<file path="config.mk">
export PLATFORM = asap7
export DESIGN_NAME = pedestrian_xing
export DESIGN_NICKNAME = d
export VERILOG_FILES = /design/src/rtl/pedestrian_xing.sv
export SDC_FILE = /design/constraint.sdc
export NUM_CORES = 1
export LEC_CHECK = 0
export BUFFER_PORTS_ARGS = -buffer_cell BUFx2_ASAP7_75t_R
export CAP_MARGIN = 0
export CORE_MARGIN = 1.2
export CORE_UTILIZATION = 45
export CORNER = BC
export CTS_CLUSTER_SIZE = 8
export DETAILED_ROUTE_END_ITERATION = 10
export GPL_TIMING_DRIVEN = 0
export PLACE_DENSITY = 0.6
export SYNTH_ARGS = -nofsm -noshare
export SYNTH_HDL_FRONTEND = slang
export SYNTH_SLANG_ARGS = --single-unit
</file>
<file path="constraint.sdc">
# times in ps, capacitances in fF
create_clock -name i_pin3_clk_16mhz -period 600 [get_ports i_pin3_clk_16mhz]
set_input_delay 30 -clock i_pin3_clk_16mhz [delete_from_list [all_inputs] [get_ports i_pin3_clk_16mhz]]
set_output_delay 30 -clock i_pin3_clk_16mhz [all_outputs]
set_load 1 [all_outputs]
</file>
<file path="src/rtl/pedestrian_xing.sv">
// Pedestrian crossing controller: synchronised, debounced request button,
// timed car/pedestrian phases and a night-time flashing-yellow mode.
module pedestrian_xing #(
    parameter int unsigned TIMER_SCALE = 16000000,
    parameter int unsigned T_GREEN_MIN = 10,
    parameter int unsigned T_YELLOW    = 3,
    parameter int unsigned T_ALL_RED   = 2,
    parameter int unsigned T_PED_GREEN = 8,
    parameter int unsigned T_PED_CLEAR = 4,
    parameter int unsigned DB_CYCLES   = 160000
) (
    input  logic i_pin3_clk_16mhz,
    input  logic i_pin2_rst_n,
    input  logic i_pin9_ped_button,
    input  logic i_pin10_flash_mode,
    output logic o_pin4_green,
    output logic o_pin5_yellow,
    output logic o_pin6_red,
    output logic o_pin7_ped_green,
    output logic o_pin8_ped_red,
    output logic o_pin11_wait_lamp
);

    localparam int PW  = $clog2(TIMER_SCALE + 1);
    localparam int DBW = $clog2(DB_CYCLES + 1);
    localparam int PHW = $clog2(T_GREEN_MIN + T_YELLOW + T_ALL_RED
                                + T_PED_GREEN + T_PED_CLEAR + 1);

    typedef enum logic [2:0] {
        ALL_RED_B, CAR_GREEN, CAR_YELLOW, ALL_RED_A,
        PED_GREEN, PED_CLEAR, FLASH
    } state_e;

    state_e           state_q, state_d;
    logic             btn_s1_q, btn_s1_d, btn_s2_q, btn_s2_d;
    logic             fm_s1_q, fm_s1_d, fm_s2_q, fm_s2_d;
    logic [DBW-1:0]   db_cnt_q, db_cnt_d;
    logic             db_level_q, db_level_d;
    logic             req_q, req_d;
    logic [PW-1:0]    pre_q, pre_d;
    logic [PHW-1:0]   phase_q, phase_d;
    logic             blink_q, blink_d;
    logic             green_q, green_d, yellow_q, yellow_d, red_q, red_d;
    logic             ped_green_q, ped_green_d, ped_red_q, ped_red_d;
    logic             rise, tick, min_ok, entry;

    always_comb begin
        btn_s1_d = i_pin9_ped_button;
        btn_s2_d = btn_s1_q;
        fm_s1_d  = i_pin10_flash_mode;
        fm_s2_d  = fm_s1_q;

        // Count consecutive samples that disagree with the accepted level.
        db_cnt_d   = '0;
        db_level_d = db_level_q;
        if (btn_s2_q != db_level_q) begin
            if (db_cnt_q == DBW'(DB_CYCLES - 1)) db_level_d = btn_s2_q;
            else db_cnt_d = db_cnt_q + 1'b1;
        end
        rise = db_level_d & ~db_level_q;

        tick   = (pre_q == PW'(TIMER_SCALE - 1));
        min_ok = (phase_q >= PHW'(T_GREEN_MIN))
                 || (tick && phase_q == PHW'(T_GREEN_MIN - 1));

        state_d = state_q;
        unique case (state_q)
            ALL_RED_B:
                if (tick && phase_q == PHW'(T_ALL_RED - 1)) state_d = CAR_GREEN;
            CAR_GREEN:
                if (fm_s2_q) state_d = FLASH;
                else if (req_q && min_ok) state_d = CAR_YELLOW;
            CAR_YELLOW:
                if (tick && phase_q == PHW'(T_YELLOW - 1)) state_d = ALL_RED_A;
            ALL_RED_A:
                if (tick && phase_q == PHW'(T_ALL_RED - 1)) state_d = PED_GREEN;
            PED_GREEN:
                if (tick && phase_q == PHW'(T_PED_GREEN - 1)) state_d = PED_CLEAR;
            PED_CLEAR:
                if (tick && phase_q == PHW'(T_PED_CLEAR - 1)) state_d = ALL_RED_B;
            FLASH:
                if (!fm_s2_q) state_d = ALL_RED_B;
            default: state_d = ALL_RED_B;
        endcase
        entry = (state_d != state_q);

        pre_d   = tick ? '0 : pre_q + 1'b1;
        phase_d = phase_q;
        blink_d = tick ? ~blink_q : blink_q;
        if (tick && state_q != FLASH) begin
            if (state_q != CAR_GREEN || phase_q < PHW'(T_GREEN_MIN))
                phase_d = phase_q + 1'b1;
        end
        if (entry) begin
            pre_d   = '0;
            phase_d = '0;
            blink_d = 1'b1;
        end

        req_d = req_q;
        if (rise && state_q != FLASH) req_d = 1'b1;
        if (entry && (state_d == PED_GREEN || state_d == FLASH)) req_d = 1'b0;

        green_d     = 1'b0;
        yellow_d    = 1'b0;
        red_d       = 1'b0;
        ped_green_d = 1'b0;
        ped_red_d   = 1'b0;
        unique case (state_d)
            CAR_GREEN:  begin green_d  = 1'b1; ped_red_d = 1'b1; end
            CAR_YELLOW: begin yellow_d = 1'b1; ped_red_d = 1'b1; end
            PED_GREEN:  begin red_d = 1'b1; ped_green_d = 1'b1; end
            PED_CLEAR:  begin red_d = 1'b1; ped_green_d = blink_d; end
            FLASH:      yellow_d = blink_d;
            default:    begin red_d = 1'b1; ped_red_d = 1'b1; end
        endcase
    end

    always_ff @(posedge i_pin3_clk_16mhz or negedge i_pin2_rst_n) begin
        if (!i_pin2_rst_n) begin
            state_q     <= ALL_RED_B;
            btn_s1_q    <= 1'b0;
            btn_s2_q    <= 1'b0;
            fm_s1_q     <= 1'b0;
            fm_s2_q     <= 1'b0;
            db_cnt_q    <= '0;
            db_level_q  <= 1'b0;
            req_q       <= 1'b0;
            pre_q       <= '0;
            phase_q     <= '0;
            blink_q     <= 1'b0;
            green_q     <= 1'b0;
            yellow_q    <= 1'b0;
            red_q       <= 1'b1;
            ped_green_q <= 1'b0;
            ped_red_q   <= 1'b1;
        end else begin
            state_q     <= state_d;
            btn_s1_q    <= btn_s1_d;
            btn_s2_q    <= btn_s2_d;
            fm_s1_q     <= fm_s1_d;
            fm_s2_q     <= fm_s2_d;
            db_cnt_q    <= db_cnt_d;
            db_level_q  <= db_level_d;
            req_q       <= req_d;
            pre_q       <= pre_d;
            phase_q     <= phase_d;
            blink_q     <= blink_d;
            green_q     <= green_d;
            yellow_q    <= yellow_d;
            red_q       <= red_d;
            ped_green_q <= ped_green_d;
            ped_red_q   <= ped_red_d;
        end
    end

    assign o_pin4_green      = green_q;
    assign o_pin5_yellow     = yellow_q;
    assign o_pin6_red        = red_q;
    assign o_pin7_ped_green  = ped_green_q;
    assign o_pin8_ped_red    = ped_red_q;
    assign o_pin11_wait_lamp = req_q;

endmodule

</file>
<file path="asap7_excerpts/config.mk">
# From asap7/config.mk (excerpt)
# A value set with ?= is a default, which the design's own settings replace.
export DONT_USE_CELLS          = *x1p*_ASAP7* *xp*_ASAP7*
export DONT_USE_CELLS          += SDF* ICG*
export IO_PLACER_H             ?= M4
export IO_PLACER_V             ?= M5
export PLACE_DENSITY ?= 0.60
export MIN_ROUTING_LAYER       ?= M2
export MIN_CLK_ROUTING_LAYER   ?= M4
export MAX_ROUTING_LAYER       ?= M7
</file>
<file path="asap7_excerpts/tech.lef">
# From asap7/lef/asap7_tech_1x_201209.lef (excerpt)
LAYER M2
  TYPE ROUTING ;
  DIRECTION HORIZONTAL ;
  WIDTH 0.018 ;
  PITCH 0.045 0.036 ;
END M2
LAYER M3
  TYPE ROUTING ;
  DIRECTION VERTICAL ;
  PITCH 0.036 ;
  WIDTH 0.018 ;
END M3
LAYER M4
  TYPE ROUTING ;
  DIRECTION HORIZONTAL ;
  PITCH 0.048 ;
  WIDTH 0.024 ;
END M4
LAYER M5
  TYPE ROUTING ;
  DIRECTION VERTICAL ;
  PITCH 0.048 ;
  WIDTH 0.024 ;
END M5
LAYER M6
  TYPE ROUTING ;
  DIRECTION HORIZONTAL ;
  PITCH 0.064 ;
  WIDTH 0.032 ;
END M6
LAYER M7
  TYPE ROUTING ;
  DIRECTION VERTICAL ;
  PITCH 0.064 ;
  WIDTH 0.032 ;
  TYPE ROUTING ;
  DIRECTION VERTICAL ;
END M7
# From asap7/lef/asap7sc7p5t_28_R_1x_220121a.lef (excerpt)
SITE asap7sc7p5t
  CLASS CORE ;
  SIZE 0.054 BY 0.270 ;
END asap7sc7p5t
</file>
<file path="asap7_excerpts/setRC.tcl">
# From asap7/setRC.tcl (excerpt)
# kohm/um and fF/um, for estimates until the routed wires are extracted.
set_layer_rc -layer M2 -resistance 4.62311E-02 -capacitance 1.84542E-01
set_layer_rc -layer M3 -resistance 3.63251E-02 -capacitance 1.53955E-01
set_layer_rc -layer M4 -resistance 2.03083E-02 -capacitance 1.89434E-01
set_layer_rc -layer M5 -resistance 1.93005E-02 -capacitance 1.71593E-01
set_layer_rc -layer M6 -resistance 1.18619E-02 -capacitance 1.76146E-01
set_layer_rc -layer M7 -resistance 1.25311E-02 -capacitance 1.47030E-01
set_wire_rc -signal -resistance 3.23151E-02 -capacitance 1.73323E-01
set_wire_rc -clock -resistance 5.13971E-02 -capacitance 1.44549E-01
</file>
<file path="asap7_excerpts/cells.lib">
/* Excerpt of the cell library that the flow read, with its values unchanged. It holds, for a
   selection of cell families, the type with the most instances after synthesis (run 1). Some cells
   of the worst setup path after layout (run 1) are included. Delay tables are given for some arcs
   of that path, cut to the rows and columns near its slews and loads. All files have the units and
   conditions of the first. Everything else is left out. */
/* asap7/lib/NLDM/asap7sc7p5t_INVBUF_RVT_FF_nldm_220122.lib.gz */
library (asap7sc7p5t_INVBUF_RVT_FF_nldm_211120) {
  delay_model : table_lookup;
  capacitive_load_unit (1,ff);
  leakage_power_unit : "1pW";
  time_unit : "1ps";
  voltage_unit : "1V";
  nom_temperature : 0;
  nom_voltage : 0.77;
  operating_conditions (PVT_0P77V_0C) {
    process : 1;
    temperature : 0;
    voltage : 0.77;
  }
  cell (INVx1_ASAP7_75t_R) {
    area : 0.04374;
    leakage_power () {
      value : 32.6162;
    }
    pin (Y) {
      direction : output;
      function : "!A";
      max_capacitance : 46.08;
    }
    pin (A) {
      direction : input;
      capacitance : 0.683716;
    }
  }
}
/* asap7/lib/NLDM/asap7sc7p5t_SIMPLE_RVT_FF_nldm_211120.lib.gz */
library (asap7sc7p5t_SIMPLE_RVT_FF_nldm_250407) {
  lu_table_template (delay_template_7x7) {
    variable_1 : input_net_transition;
    variable_2 : total_output_net_capacitance;
  }
  cell (AND3x1_ASAP7_75t_R) {
    area : 0.08748;
    cell_leakage_power : 64.4823;
    leakage_power () {
      value : 64.4823;
    }
    pin (Y) {
      direction : output;
      function : "(A * B * C)";
      max_capacitance : 46.08;
    }
    pin (A) {
      direction : input;
      capacitance : 0.653322;
    }
    pin (B) {
      direction : input;
      capacitance : 0.612447;
    }
    pin (C) {
      direction : input;
      capacitance : 0.645417;
    }
  }
  cell (AND3x2_ASAP7_75t_R) {
    area : 0.10206;
    pin (Y) {
      direction : output;
      function : "(A * B * C)";
      max_capacitance : 92.16;
      timing () {
        related_pin : "C";
        timing_sense : positive_unate;
        timing_type : combinational;
        cell_rise (delay_template_7x7) {
          index_1 ("5, 10");
          index_2 ("1.44, 2.88, 5.76");
          values ( \
            "20.8595, 23.7911, 28.6501", \
            "21.5565, 24.4839, 29.3456" \
          );
        }
      }
    }
    pin (A) {
      direction : input;
      capacitance : 0.654126;
    }
    pin (B) {
      direction : input;
      capacitance : 0.612335;
    }
    pin (C) {
      direction : input;
      capacitance : 0.645518;
    }
  }
  cell (OR4x1_ASAP7_75t_R) {
    area : 0.10206;
    pin (Y) {
      direction : output;
      function : "(A) + (B) + (C) + (D)";
      max_capacitance : 46.08;
      timing () {
        related_pin : "D";
        timing_sense : positive_unate;
        timing_type : combinational;
        cell_fall (delay_template_7x7) {
          index_1 ("20, 40");
          index_2 ("1.44, 2.88");
          values ( \
            "30.6621, 35.3639", \
            "33.0999, 37.8695" \
          );
        }
      }
    }
    pin (A) {
      direction : input;
      capacitance : 0.65693;
    }
    pin (B) {
      direction : input;
      capacitance : 0.613645;
    }
    pin (C) {
      direction : input;
      capacitance : 0.612334;
    }
    pin (D) {
      direction : input;
      capacitance : 0.630443;
    }
  }
  cell (OR4x2_ASAP7_75t_R) {
    area : 0.11664;
    pin (Y) {
      direction : output;
      function : "(A) + (B) + (C) + (D)";
      max_capacitance : 92.16;
      timing () {
        related_pin : "D";
        timing_sense : positive_unate;
        timing_type : combinational;
        cell_fall (delay_template_7x7) {
          index_1 ("10, 20, 40, 80");
          index_2 ("5.76, 11.52");
          values ( \
            "40.9294, 49.5161", \
            "42.398, 50.9912", \
            "45.0362, 53.6431", \
            "49.1391, 57.9138" \
          );
        }
      }
    }
    pin (A) {
      direction : input;
      capacitance : 0.656953;
    }
    pin (B) {
      direction : input;
      capacitance : 0.61397;
    }
    pin (C) {
      direction : input;
      capacitance : 0.611683;
    }
    pin (D) {
      direction : input;
      capacitance : 0.629715;
    }
  }
  cell (OR5x1_ASAP7_75t_R) {
    area : 0.11664;
    pin (Y) {
      direction : output;
      function : "(A) + (B) + (C) + (D) + (E)";
      max_capacitance : 46.08;
      timing () {
        related_pin : "C";
        timing_sense : positive_unate;
        timing_type : combinational;
        cell_fall (delay_template_7x7) {
          index_1 ("20, 40");
          index_2 ("1.44, 2.88, 5.76, 11.52");
          values ( \
            "35.6496, 40.7989, 49.2955, 64.0319", \
            "38.9704, 44.1566, 52.6885, 67.4474" \
          );
        }
      }
    }
    pin (A) {
      direction : input;
      capacitance : 0.56734;
    }
    pin (B) {
      direction : input;
      capacitance : 0.522478;
    }
    pin (C) {
      direction : input;
      capacitance : 0.520474;
    }
    pin (D) {
      direction : input;
      capacitance : 0.52088;
    }
    pin (E) {
      direction : input;
      capacitance : 0.561649;
    }
  }
  cell (XOR2x2_ASAP7_75t_R) {
    area : 0.16038;
    pin (Y) {
      direction : output;
      function : "(A * !B) + (!A * B)";
      max_capacitance : 92.16;
      timing () {
        related_pin : "B";
        timing_sense : non_unate;
        timing_type : combinational;
        cell_rise (delay_template_7x7) {
          index_1 ("5, 10, 20, 40");
          index_2 ("1.44, 2.88");
          values ( \
            "23.7563, 26.3745", \
            "25.3921, 28.0178", \
            "28.3523, 30.9757", \
            "32.7811, 35.3928" \
          );
        }
      }
    }
    pin (A) {
      direction : input;
      capacitance : 0.995826;
    }
    pin (B) {
      direction : input;
      capacitance : 1.08174;
    }
  }
}
/* asap7/lib/NLDM/asap7sc7p5t_SEQ_RVT_FF_nldm_220123.lib */
library (asap7sc7p5t_SEQ_RVT_FF_nldm_220123) {
  lu_table_template (delay_template_7x7) {
    variable_1 : input_net_transition;
    variable_2 : total_output_net_capacitance;
  }
  cell (DFFASRHQNx1_ASAP7_75t_R) {
    area : 0.37908;
    leakage_power () {
      value : 190.671;
    }
    pin (QN) {
      direction : output;
      function : "IQN";
      max_capacitance : 46.08;
      timing () {
        related_pin : "CLK";
        timing_sense : non_unate;
        timing_type : rising_edge;
        cell_fall (delay_template_7x7) {
          index_1 ("20, 40");
          index_2 ("2.88, 5.76, 11.52");
          values ( \
            "51.0991, 60.73, 76.2625", \
            "55.2367, 64.8754, 80.4174" \
          );
        }
      }
    }
    pin (CLK) {
      direction : input;
      capacitance : 0.503152;
    }
    pin (D) {
      direction : input;
      capacitance : 0.623429;
    }
    pin (RESETN) {
      direction : input;
      capacitance : 0.802909;
    }
    pin (SETN) {
      direction : input;
      capacitance : 1.16446;
    }
    ff (IQN,IQNN) {
      clear : "!SETN";
      clocked_on : "CLK";
      next_state : "!D";
      preset : "!RESETN";
    }
  }
}
</file>
* Word-level counts from Yosys, hierarchy flattened
Index checks and enable logic that the tools add are counted.
Widths: inputs -> output; s select.
** Operators by class
- Mux-type cells :: 27
- Shift operators :: 0
- Reductions and logical operators :: 19
- Div/mod/pow operators :: 0
- Bitwise logic cells :: 3
- Multipliers :: 0
- $add $sub $neg :: 3
- Magnitude comparators :: 2
- Equal/unequal tests :: 22
** Operators with widths (count)
- $mux 24 :: 2
- $mux 18 :: 2
- $add 24x1->24 const B :: 1
- $eq 24x24->1 const B :: 1
- $mux 3 :: 8
- $pmux 3 s7 :: 1
- $add 18x1->18 const B :: 1
- $eq 18x18->1 const B :: 1
- $eq 3x3->1 const B :: 6
- $mux 5 :: 3
- $eq 5x2->1 const B :: 2
- $eq 3x2->1 const B :: 3
- $logic_and 1x1->1 :: 9
- $mux 1 :: 9
- $eq 3x1->1 const B :: 2
- $reduce_bool 2->1 :: 3
- $reduce_or 3->1 :: 2
- $add 5x1->5 const B :: 1
- $eq 5x1->1 const B :: 1
- $eq 5x3->1 const B :: 1
- $eq 5x4->1 const B :: 1
- $ge 5x4->1 const B :: 1
- $lt 5x4->1 const B :: 1
- $pmux 1 s2 :: 2
- other kinds (9) :: 12
** Word-level totals
- Memories :: 0
- Memory bits (read-only) :: 0
- Register bits after elaboration :: 62
- Latch bits :: 0
- Output and inout port bits :: 6
- Bits in writable memories :: 0
- Word-level logic and storage cells :: 92
- Input bits :: 4

* Depth between registers and ports, before layout
Gate-level depths: netlist (run 1).
- Word-level depth :: 11
- Depth in mapped cells :: 10
- Gate-level depth less buffers :: 8

* Worst setup path before layout (run 1)
Ideal clock, no wire load.
- Path kind :: register to register
- From :: reg pre_q[0]
- To :: reg pre_q[23]
- Library setup time :: 14.8 ps
- Arrival :: 298.4 ps
- Data required time :: 585.2 ps
- Slack :: 286.8 ps
- Stages on the path, launching flop included :: 8
- Path buffers :: 0
- Period minus slack after synthesis :: 313.2 ps
- Cells stage by stage :: DFFASRHQNx1 OR4x2 OR5x1 OR5x1 OR5x1 OR4x1 XOR2x2 AND3x2
** Between the ends
- Cells in the longest elaborated chain, start to end :: 9
- Elaborated cells between the ends (all ways) :: 20
- Those cells by class :: add/sub: 1; eq/ne: 2; mux: 10; reduce/logical: 7
** RTL lines
- start, declared :: line 40 : logic [PW-1:0] pre_q, pre_d;
- start signal, assigned :: line 146 : pre_q <= pre_d;
- $eq 24x24->1 :: line 62 : tick = (pre_q == PW'(TIMER_SCALE - 1));
- $logic_and 1x1->1 :: line 64 : || (tick && phase_q == PHW'(T_GREEN_MIN - 1));
- $logic_or 1x1->1 :: line 64
- $logic_and 1x1->1 :: line 72 : else if (req_q && min_ok) state_d = CAR_YELLOW;
- $mux 3 :: line 72
- $mux 3 :: line 71 : if (fm_s2_q) state_d = FLASH;
- $pmux 3 s7 :: line 67 : unique case (state_q)
- $ne 3x3->1 :: line 85 : entry = (state_d != state_q);
- $mux 24 (*) :: line 94 : if (entry) begin
- net pre_d[23] :: line 40
Mark *: on every way through the listed nets, which the timed path passes. The rest lies on a longest branch.
A chain may end at the register's enable or synchronous reset.

* Worst setup path in the final report (run 1)
Same ends and word-level chain as after synthesis.

* The excerpt's cells in the synthesized netlist (run 1)
** Cells by type
- DFFASRHQNx1 :: count 62, total area 23.503 um2
- AND3x1 :: count 38, total area 3.324 um2
- INVx1 :: count 33, total area 1.443 um2
- XOR2x2 :: count 12, total area 1.925 um2
- OR5x1 :: count 8, total area 0.933 um2
- OR4x1 :: count 7, total area 0.714 um2
- OR4x2 :: count 1, total area 0.117 um2
- AND3x2 :: count 1, total area 0.102 um2
- types not in the excerpt (24) :: count 149, total area 15.382 um2
- total :: count 311, total area 47.443 um2

* Slew, load and delay along the final worst setup path (run 1)
With extracted wires. A load is pins plus wire; the timer also models wire resistance, so a delay can differ from the table's value at that load.
** Start of the path
- Path kind :: register to register
- Launch clock arrival :: 44.5 ps
** Arc by arc
- DFFASRHQNx1 :: arc CLK to QN, edge in and out rise to fall, input wire delay 0.0 ps, input transition 20.8 ps, load 4.61 fF, cell delay 56.9 ps
- OR4x2 :: arc D to Y, edge in and out fall to fall, input wire delay 0.2 ps, input transition 37.2 ps, load 6.38 fF, cell delay 45.3 ps
- OR5x1 :: arc C to Y, edge in and out fall to fall, input wire delay 0.8 ps, input transition 25.8 ps, load 3.36 fF, cell delay 43.0 ps
- OR5x1 :: arc E to Y, edge in and out fall to fall, input wire delay 0.5 ps, input transition 26.0 ps, load 4.16 fF, cell delay 46.2 ps
- OR5x1 :: arc E to Y, edge in and out fall to fall, input wire delay 0.8 ps, input transition 30.8 ps, load 4.16 fF, cell delay 47.0 ps
- OR4x1 :: arc D to Y, edge in and out fall to fall, input wire delay 0.3 ps, input transition 30.4 ps, load 1.99 fF, cell delay 33.6 ps
- XOR2x2 :: arc B to Y, edge in and out fall to rise, input wire delay 0.3 ps, input transition 17.2 ps, load 0.69 fF, cell delay 26.2 ps
- AND3x2 :: arc C to Y, edge in and out rise to rise, input wire delay 0.1 ps, input transition 6.8 ps, load 0.66 fF, cell delay 19.5 ps
** At the end point
- Arrival :: 365.2 ps
- Data required time :: 631.8 ps
- Slack :: 266.6 ps

==> results of run 1 <==
[path summary, 6_finish.rpt]
check | start | end | slack (ps) | cells after the start
min in group asynchronous | i_pin2_rst_n | db_cnt_q[4] | 28 | 1
min reg2reg | btn_s1_q | btn_s2_q | 29 | 1
min | i_pin9_ped_button | btn_s1_q | 6 | 3
max | pre_q[0] | pre_q[23] | 267 | 7
max in group asynchronous | i_pin2_rst_n | o_pin6_red | 501 | 1
max reg2reg | pre_q[0] | pre_q[23] | 267 | 7
[timing repair]
action	CTS	global route
hold buffers	4	0
gates resized for setup	0	0
hold endpoints to repair	2	0
[worst max-delay path: stages, from the launching register on]
cell and delay, ps:
DFFASRHQNx1 57, OR4x2 45, OR5x1 43, OR5x1 46
OR5x1 47, OR4x1 34, XOR2x2 26, AND3x2 20
[cell usage in the layout, fill, tap and decap left out, drive strengths merged, types with 5 or more instances in the layout]
master	synthesis	final
OR4	8	8
NOR2	6	6
OR2	12	12
OR3	16	16
XOR2	12	12
XNOR2	5	5
INV	33	33
AND2	12	12
OAI21	14	14
AND4	8	8
TIEHI	1	62
AO21	7	7
DFFASRHQN	62	62
OA21	6	6
OR5	8	8
AND3	39	39
NAND2	27	27
BUF	13	40
[logic make-up (layout without fill, tap and decap cells)]
| group | count (synthesis) | after routing | share of synthesized area |
|---|---|---|---|
| flops | 62 | 62 | 0.495 |
| simple gates | 140 | 140 | 0.274 |
| compound gates | 45 | 45 | 0.122 |
| other cells | 1 | 62 | 0.000922 |
| buf+inv | 46 | 73 | 0.0507 |
| xor+xnor | 17 | 17 | 0.0575 |
[stage by stage]
step	hold WS, ps	area [µm²]
6_report	5.70	54.7
5_1_grt	1.04	54.7
4_1_cts	3.62	54.7
3_5_place_dp	31.1	52.9
3_3_place_gp	31.1	52.9
2_1_floorplan	4.21	50.1
[layer usage]
| metal | up-vias | global-route usage | share of wire | wire [µm] |
|---|---|---|---|---|
| M3 | 112 | 0.125 | 0.51 | 389 |
| M1 | 1173 | - | - | - |
| M2 | 1706 | 0.137 | 0.40 | 301 |
| M5 | 0 | 0.0224 | 0.026 | 20 |
| M6 | 0 | 0 | 0 | 0 |
| M7 | - | 0 | 0 | 0 |
| M4 | 24 | 0.0183 | 0.058 | 44 |
[power breakdown]
part / internal, mW / leakage [nW] / switching [mW] / total [mW]
sequential: 0.0922 / 6.43 / 0.00120 / 0.0934
clock: 0.0538 / 1.09 / 0.0516 / 0.105
combinational: 0.00277 / 18.5 / 0.00862 / 0.0114
total: 0.149 / 26.0 / 0.0614 / 0.210
[layout make-up]
cell class / count / area, µm² / share of cell area
repair buffers: 13 / 0.948 / 0.0173
plain buffers: 13 / 0.962 / 0.0176
clock buffers: 14 / 1.44 / 0.0264
well taps: 74 / 2.16 / 0.0395
flip-flops and latches: 62 / 23.5 / 0.430
tie cells: 62 / 2.71 / 0.0496
multi-input cells: 202 / 21.5 / 0.393
inverters: 33 / 1.44 / 0.0264
[state kept, by name, summed over array words and instances, names as in the netlist]
name / count
o_pin4_green: 1
o_pin8_ped_red: 1
pre_q: 24
o_pin5_yellow: 1
fm_s2_q: 1
phase_q: 5
o_pin11_wait_lamp: 1
o_pin7_ped_green: 1
blink_q: 1
state_q: 3
db_level_q: 1
o_pin6_red: 1
fm_s1_q: 1
btn_s1_q: 1
btn_s2_q: 1
db_cnt_q: 18
==> results.py, run 1 <==
metrics = {
    "hold_path": {
        "hold_path.class": "input port to flip-flop",
    },
    "sta": {
        "drv_slew": 0,
        "setup_viol": 0,
        "setup_ws_ps": 267,
        "rsz0062_at_grt": "false",
        "hold_violations": 0,
        "tns_ps": 0,
        "fin_crit_ps": 333,
        "clock.fmax_mhz": 3000,
        "timing.final.crit_share": 0.556,
        "worst_slew_pin_slew_ps": 202,
        "slew_headroom": 0.369,
        "fin_skew_ps": 3.57,
    },
    "global_route": {
        "grt_pass1_vias": 2840,
        "grtUsageTotal": 0.0619,
        "grt_first_pass_wirelength_um": 1310,
        "grt_max_degree": 63,
        "grt_overflow": 0,
    },
    "pwr": {
        "peakVddDrop_mv": 1.32,
        "leakagePower_nw": 26.0,
        "power_mw": 0.210,
        "power_density_nw_per_um2": 3850,
    },
    "floorplan": {
        "initial_core_util": 0.465,
        "rows": 37,
        "core_um2": 102,
        "design.die.area_um2": 160,
        "die_h_um": 12.7,
        "ios": 10,
        "die_x_um": 12.7,
    },
    "clocking": {
        "clk_pin_slew_ps": 21,
        "numCtsBuffers": 9,
        "cts_tree": "done",
        "cts.sinks": 62,
        "insertion_delay_ps": 45,
        "ctsHtreeMaxLevel": 3,
        "ctsLongestPathBuffers": 2,
        "postCtsSetupBuffers": 0,
        "root_buffer": "BUFx2",
    },
    "routing": {
        "routed_wirelength_um": 757,
        "first_iter_violations": 85,
        "firstDrtPassIters": 3,
        "drc": 0,
        "final_antenna_net_count": 0,
        "vias_per_cell": 6.37,
        "vias": 3015,
        "wire_per_inst_um": 1.60,
    },
    "cells_and_area": {
        "fin_nets": 400,
        "n_antenna_cell": 0,
        "nFillCells": 539,
        "post-route-util": 0.536,
        "finalNonFillerCells": 473,
        "drive_gt1_frac": 0.251,
        "area_delta_synth_final_pct": 15.2,
    },
    "logic_synthesis": {
        "synth-seq-area-share": 0.495,
        "ys.warnings.count": 1,
        "synth-main-ff-cell": "DFFASRHQNx1",
        "synth_top_cell_area_share": 0.495,
        "ys_ff_latch": 62,
        "synth_commonest_cells": "62 x DFFASRHQNx1, 38 x AND3x1, 33 x INVx1",
        "synth_cell_types": 32,
        "avgSynthCellArea_um2": 0.153,
        "yosysMostFrequentCell": "DFFASRHQNx1",
        "netlist_top_cells_area": "DFFASRHQNx1 50%, AND3x1 7.0%, NAND2x1 5.0%",
        "synthCells": 311,
        "synth_top_cell_by_area": "DFFASRHQNx1",
        "synth_area_um2": 47.4,
        "async_reset_ff_frac": 1.00,
    },
    "critical_path": {
        "start_kind": "flip-flop",
        "required_ps": 632,
        "crit_type": "flip-flop to flip-flop",
        "arrival_ps": 365,
        "worstSetupEndpointType": "flip-flop",
        "critPathMaxFanout": 8,
    },
    "flow_run": {
        "drv_cap": 0,
    },
    "placement": {
        "io_buffers": 9,
        "pre_cts_ws_ps": 272,
        "hpwl_um": 534,
        "gp_congestion": 0.543,
        "placed_cells": 455,
    },
    "run_status": {
        "status": "finished clean",
    },
}
Power figures use the tool's default switching activity.
==> run 2, diff against run 1 <==
==> constraint.sdc (replaced) <==
# times in ps, capacitances in fF
create_clock -name i_pin3_clk_16mhz -period 320 [get_ports i_pin3_clk_16mhz]
set_input_delay 16 -clock i_pin3_clk_16mhz [delete_from_list [all_inputs] [get_ports i_pin3_clk_16mhz]]
set_output_delay 16 -clock i_pin3_clk_16mhz [all_outputs]
set_load 1 [all_outputs]
==> run 2 against run 1 <==
Critical path depth is the same. Die area is the same. Fmax grew 6.9%. Sequential share of layout area shrank 0.44 points. Setup slack lost 260 ps. Clock power grew 89%. Wire length grew 0.79%. Combinational power grew 95%. Global-route usage is essentially flat. Flip-flop and latch count is the same. Worst hold slack lost 1.8 ps. Clock-buffer cell count is the same.
==> results.py, run 2 (synthesis gave the netlist of run 1 again) <==
metrics = {
    "cells_and_area": {
        "reg_top3": "pre_q: 24 flops, db_cnt_q: 18 flops, phase_q: 5 flops",
        "n_antenna_cell": 0,
        "finalNonFillerCells": 480,
        "drive_gt1_frac": 0.264,
        "regMostFlops": "pre_q",
        "largest_reg_flops": 24,
        "area_delta_synth_final_pct": 16.4,
        "layout_common_cells": "62 x DFFASRHQNx1, 62 x TIEHIx1, 39 x BUFx2",
        "fin_nets": 407,
    },
    "floorplan": {
        "die_h_um": 12.7,
        "rows": 37,
        "ios": 10,
        "initial_core_util": 0.465,
        "core_um2": 102,
        "design.die.area_um2": 160,
        "die_x_um": 12.7,
    },
    "sta": {
        "setup_ws_ps": 8.06,
        "drv_slew": 0,
        "clock.fmax_mhz": 3210,
        "setup_viol": 0,
        "slew_headroom": 0.320,
        "hold_violations": 0,
        "rsz0062_at_grt": "false",
        "fin_skew_ps": 3.50,
        "timing.final.crit_share": 0.975,
        "worst_slew_pin_slew_ps": 218,
        "fin_crit_ps": 312,
    },
    "critical_path": {
        "arrival_ps": 344,
        "rr_endpoint": "pre_q[23]",
        "setup.worst_path.start": "pre_q[2]",
        "critPathMaxStageDelay_ps": 50,
        "crit_end": "pre_q[23]",
        "required_ps": 352,
        "critPathMaxFanout": 8,
        "crit_chain": "OR4x2 -> OR5x1 -> OR5x1 -> OR5x1 -> OR4x1 -> XOR2x2 -> AND3x2",
        "worst_r2r_path_depth": 7,
        "crit_type": "flip-flop to flip-flop",
        "worstSetupEndpointType": "flip-flop",
        "critical-path-slowest-cell": "DFFASRHQNx1",
        "reg2reg_slack_ps": 8,
        "reg2reg_from": "pre_q[2]",
        "cp_common_cell": "OR5x1",
        "start_kind": "flip-flop",
    },
    "routing": {
        "first_iter_violations": 76,
        "routed_wirelength_um": 763,
        "vias": 3053,
        "final_antenna_net_count": 0,
        "wire_per_inst_um": 1.59,
        "firstDrtPassIters": 4,
        "vias_per_cell": 6.36,
        "dr_wl_m4_um": 48,
        "drc": 0,
        "wl_m3_um": 392,
        "m2Wirelength_um": 301,
    },
    "pwr": {
        "leakagePower_nw": 26.7,
        "power_mw": 0.395,
        "peakVddDrop_mv": 2.48,
        "power_density_nw_per_um2": 7160,
    },
    "placement": {
        "placed_cells": 455,
        "pre_cts_ws_ps": -7.57,
        "io_buffers": 9,
        "hpwl_um": 534,
        "gp_congestion": 0.543,
    },
    "clocking": {
        "cts_resized": 0,
        "ctsLongestPathBuffers": 2,
        "numCtsBuffers": 9,
        "cts_tree": "done",
        "cts.sinks": 62,
        "ctsHtreeMaxLevel": 3,
        "clk_pin_slew_ps": 21,
        "root_buffer": "BUFx2",
        "insertion_delay_ps": 45,
    },
    "global_route": {
        "grtUsageTotal": 0.0624,
        "grt_overflow": 0,
        "grt_max_degree": 63,
        "grt_pass1_vias": 2862,
        "grt_first_pass_wirelength_um": 1320,
    },
    "hold_path": {
        "min_path_cells": 4,
        "hold_path.class": "input port to flip-flop",
    },
    "flow_run": {
        "drv_cap": 0,
    },
    "run_status": {
        "status": "finished clean",
    },
}
-- run 2: cell types whose count changed in the layout (fill, tap and decap cells not counted) --
cell / before / now
BUFx3: 1 / 5
BUFx2: 36 / 39
-- run 2: through the flow --
stage	hold WS, ps	TNS (ps)	instance area (µm²)	util
after floorplan	-9.79	0	50.1	-
after global placement	17.1	-6.86	52.9	0.519
after detailed placement	17.1	-7.57	52.9	0.519
after CTS	1.45	0	55.1	0.540
after global routing	0.978	0	55.2	0.542
final	3.85	0	55.2	0.542
-- run 2: per-layer routing --
| metal | share of wire | up-vias | global-route usage |
|---|---|---|---|
| M1 | - | 1187 | - |
| M2 | 0.39 | 1721 | 0.139 |
| M3 | 0.51 | 121 | 0.126 |
| M4 | 0.063 | 24 | 0.0181 |
| M5 | 0.028 | 0 | 0.0229 |
| M6 | 0 | 0 | 0 |
| M7 | 0 | - | 0 |
-- run 2: area by class of cell --
class | instances | area, µm²
tie cells | 62 | 2.71
clock buffers | 14 | 1.44
flip-flops and latches | 62 | 23.5
inverters | 33 | 1.44
well taps | 74 | 2.16
repair buffers | 20 | 1.52
fillers | 541 | 46.7
plain buffers | 13 | 0.962
multi-input cells | 202 | 21.5
-- run 2: worst min-delay path by stage --
| stage | startpoint | endpoint | slack (ps) |
|---|---|---|---|
| after floorplan | i_pin2_rst_n | o_pin6_red | -10 |
| after detailed placement | i_pin10_flash_mode | fm_s1_q | 17 |
| after CTS | i_pin9_ped_button | btn_s1_q | 1 |
| after global routing | i_pin10_flash_mode | fm_s1_q | 1 |
| final | i_pin10_flash_mode | fm_s1_q | 4 |
| after global placement | i_pin9_ped_button | btn_s1_q | 17 |
-- run 2: power by group --
part	switching [mW]	internal [mW]	total (mW)
Clock	0.0973	0.101	0.198
Sequential	0.00223	0.173	0.175
Combinational	0.0164	0.00579	0.0222
-- run 2: critical path: cells and delay by family (launching register included) --
kind	cells	cell delay (ps)
AND/OR/NAND/NOR	6	220
flip-flops	1	50
XOR/XNOR	1	26
-- run 2: timing repair --
item | in CTS | in global routing
hold buffers | 6 | 1
setup buffers | 3 | 1
endpoints found under the hold margin | 2 | 1
pin swaps | 1 | 0
setup endpoints to repair | 1 | 4
==> run 3, diff against run 2 <==
==> config.mk (replaced) <==
export PLATFORM = asap7
export DESIGN_NAME = pedestrian_xing
export DESIGN_NICKNAME = d
export VERILOG_FILES = /design/src/rtl/pedestrian_xing.sv
export SDC_FILE = /design/constraint.sdc
export NUM_CORES = 1
export LEC_CHECK = 0
export ABC_AREA = 1
export CAP_MARGIN = 0
export CORE_MARGIN = 1.2
export CORE_UTILIZATION = 45
export CORNER = BC
export CTS_CLUSTER_SIZE = 8
export DETAILED_ROUTE_END_ITERATION = 10
export DONT_BUFFER_PORTS = 1
export GPL_TIMING_DRIVEN = 0
export PLACE_DENSITY = 0.59
export SYNTH_ARGS = -nofsm -noshare
export SYNTH_HDL_FRONTEND = slang
export SYNTH_SLANG_ARGS = --single-unit
==> run 3 against run 2 <==
Combinational power down 6%. Register-to-register slack better by 37 ps. Cell area up 13%. Clock skew down 0.71 ps. Total power up 7.8%. Global-route usage down 0.44 points. First-iteration DRC count down 47%. Critical path type unchanged. Critical endpoint unchanged.
==> results.py, run 3 <==
metrics = {
    "logic_synthesis": {
        "ys.warnings.count": 1,
        "synth_area_um2": 55.2,
        "avgSynthCellArea_um2": 0.143,
        "synth-main-ff-cell": "DFFASRHQNx1",
        "synth_comb_area_leader": "simple AND/OR/NAND/NOR gates",
        "synthSimpleGateAreaFrac": 0.396,
        "synth-seq-area-share": 0.426,
        "synthAdderAreaFrac": 0,
        "synthCells": 385,
        "synth_commonest_cells": "66 x INVx1, 62 x DFFASRHQNx1, 42 x NAND2x1",
        "async_reset_ff_frac": 1.00,
        "synth_compound_area_frac": 0.0671,
        "synth_xor_area_frac": 0.0436,
        "synth_top_cell_by_area": "DFFASRHQNx1",
        "yosysMostFrequentCell": "INVx1",
        "synth_cell_types": 32,
        "synth_top_cell_area_share": 0.426,
        "ys_ff_latch": 62,
        "netlist_top_cells_area": "DFFASRHQNx1 43%, NAND2x1 6.7%, NOR2x1 5.7%",
    },
    "floorplan": {
        "design.die.area_um2": 182,
        "initial_core_util": 0.464,
        "rows": 40,
        "die_x_um": 13.5,
        "core_um2": 119,
        "die_h_um": 13.5,
        "ios": 10,
    },
    "critical_path": {
        "worstSetupEndpointType": "flip-flop",
        "critPathMaxFanout": 7,
        "crit_type": "flip-flop to flip-flop",
        "start_kind": "flip-flop",
        "required_ps": 351,
        "arrival_ps": 305,
    },
    "flow_run": {
        "drv_cap": 0,
    },
    "pwr": {
        "p_clk_frac": 0.541,
        "combPwrFrac": 0.049,
        "peakVddDrop_mv": 2.96,
        "swShare": 0.276,
        "seqPwrFrac": 0.411,
        "power_density_nw_per_um2": 6810,
        "switchingPower_mw": 0.118,
        "power.internal_mw": 0.308,
        "leakagePower_nw": 31.3,
    },
    "cells_and_area": {
        "regMostFlops": "pre_q",
        "post-route-util": 0.526,
        "drive_gt1_frac": 0.264,
        "area_delta_synth_final_pct": 13.3,
        "final_common_cell": "INVx1",
        "layout_common_cells": "66 x INVx1, 62 x DFFASRHQNx1, 62 x TIEHIx1",
        "reg_top3": "pre_q: 24 flops, db_cnt_q: 18 flops, phase_q: 5 flops",
        "finalNonFillerCells": 549,
        "nFillCells": 664,
        "fin_nets": 470,
        "largest_reg_flops": 24,
        "n_antenna_cell": 0,
    },
    "clocking": {
        "cts.sinks": 62,
        "clk_pin_slew_ps": 15,
        "ctsLongestPathBuffers": 2,
        "cts_tree": "done",
        "numCtsBuffers": 9,
        "postCtsSetupBuffers": 0,
        "ctsHtreeMaxLevel": 3,
        "root_buffer": "BUFx4",
        "cts_resized": 0,
        "insertion_delay_ps": 46,
    },
    "placement": {
        "pre_cts_ws_ps": 48.3,
        "placed_cells": 526,
        "hpwl_um": 586,
        "io_buffers": 0,
        "gp_congestion": 0.518,
    },
    "sta": {
        "timing.final.crit_share": 0.858,
        "tns_ps": 0,
        "slew_headroom": 0.358,
        "hold_violations": 0,
        "drv_slew": 0,
        "setup_ws_ps": 45.4,
        "setup_viol": 0,
        "worst_slew_pin_slew_ps": 206,
        "fin_crit_ps": 275,
        "clock.fmax_mhz": 3640,
        "rsz0062_at_grt": "false",
        "fin_skew_ps": 2.79,
        "hold_slack_ps": 4.01,
    },
    "routing": {
        "routed_wirelength_um": 782,
        "firstDrtPassIters": 3,
        "first_iter_violations": 40,
        "final_antenna_net_count": 0,
        "vias_per_cell": 5.87,
        "wire_per_inst_um": 1.42,
        "drc": 0,
        "vias": 3223,
    },
    "global_route": {
        "grtUsageTotal": 0.0580,
        "grt_max_degree": 63,
        "grt_first_pass_wirelength_um": 1370,
        "grt_pass1_vias": 3090,
        "grt_overflow": 0,
    },
    "run_status": {
        "status": "finished clean",
    },
    "hold_path": {
        "hold_path.class": "input port to flip-flop",
    },
}
[run 3: final timing paths]
check                             startpoint               end  slack [ps]  depth (start not counted)
hold reg to reg                     btn_s1_q          btn_s2_q          30                          1
setup reg to reg                    pre_q[0]         pre_q[23]          45                         11
max in group asynchronous       i_pin2_rst_n    o_pin8_ped_red         239                          1
min in group asynchronous       i_pin2_rst_n  o_pin7_ped_green          11                          1
setup / recovery                    pre_q[0]         pre_q[23]          45                         11
hold / removal             i_pin9_ped_button          btn_s1_q           4                          4
[run 3: critical path: stages, from the launching register on]
cell and delay [ps]:
DFFASRHQNx1 57, NOR2x2 13, NAND2x2 22, NOR3x2 24, NAND2x1 24, NOR2x2 17
NAND2x2 19, NOR3x2 15, NAND2x2 18, NOR3x1 14, XOR2x2 24, NOR2x2 7
[run 3: final cells by class]
cell class / count / area [µm²] / area share
Multi-Input combinational cell: 248 / 28.0 / 0.447
Sequential cell: 62 / 23.5 / 0.375
Inverter: 68 / 3.02 / 0.0482
Tie cell: 62 / 2.71 / 0.0433
Tap cell: 80 / 2.33 / 0.0373
Clock buffer: 14 / 1.71 / 0.0273
Buffer: 6 / 0.671 / 0.0107
Timing Repair Buffer: 9 / 0.656 / 0.0105
[run 3: metal layers]
metal	wire, µm	vias up	GRT usage
M1	-	1291	-
M7	0	-	0
M6	0	0	0
M5	20	0	0.0239
M4	39	21	0.0118
M2	321	1824	0.132
M3	400	87	0.117
[run 3: logic make-up (layout without fill, tap and decap cells)]
group	after synthesis	count (layout)
buffers and inverters	74	97
AO/OA/AOI/OAI	35	35
AND/OR/NAND/NOR	198	198
other	1	62
XOR/XNOR	15	15
flip-flops	62	62
[run 3: power by group through the flow]
stage / Combinational [mW] / Sequential, mW / Clock [mW]
after detailed placement: 0.0127 / 0.180 / 0
final: 0.0208 / 0.175 / 0.231
after global routing: 0.0227 / 0.175 / 0.243
after floorplan: 0.0121 / 0.179 / 0
after CTS: 0.0209 / 0.175 / 0.235
after global placement: 0.0126 / 0.180 / 0
[run 3: what timing repair did]
item	CTS	global route
hold buffers	9	0
endpoints found under the hold margin	64	0
setup endpoints to repair	0	0
[run 3: per-stage QoR]
step / total power, mW / cell area, µm²
floorplan: 0.192 / 57.9
global placement: 0.192 / 60.2
detailed placement: 0.192 / 60.2
CTS: 0.431 / 62.6
global route: 0.441 / 62.6
finish: 0.426 / 62.6
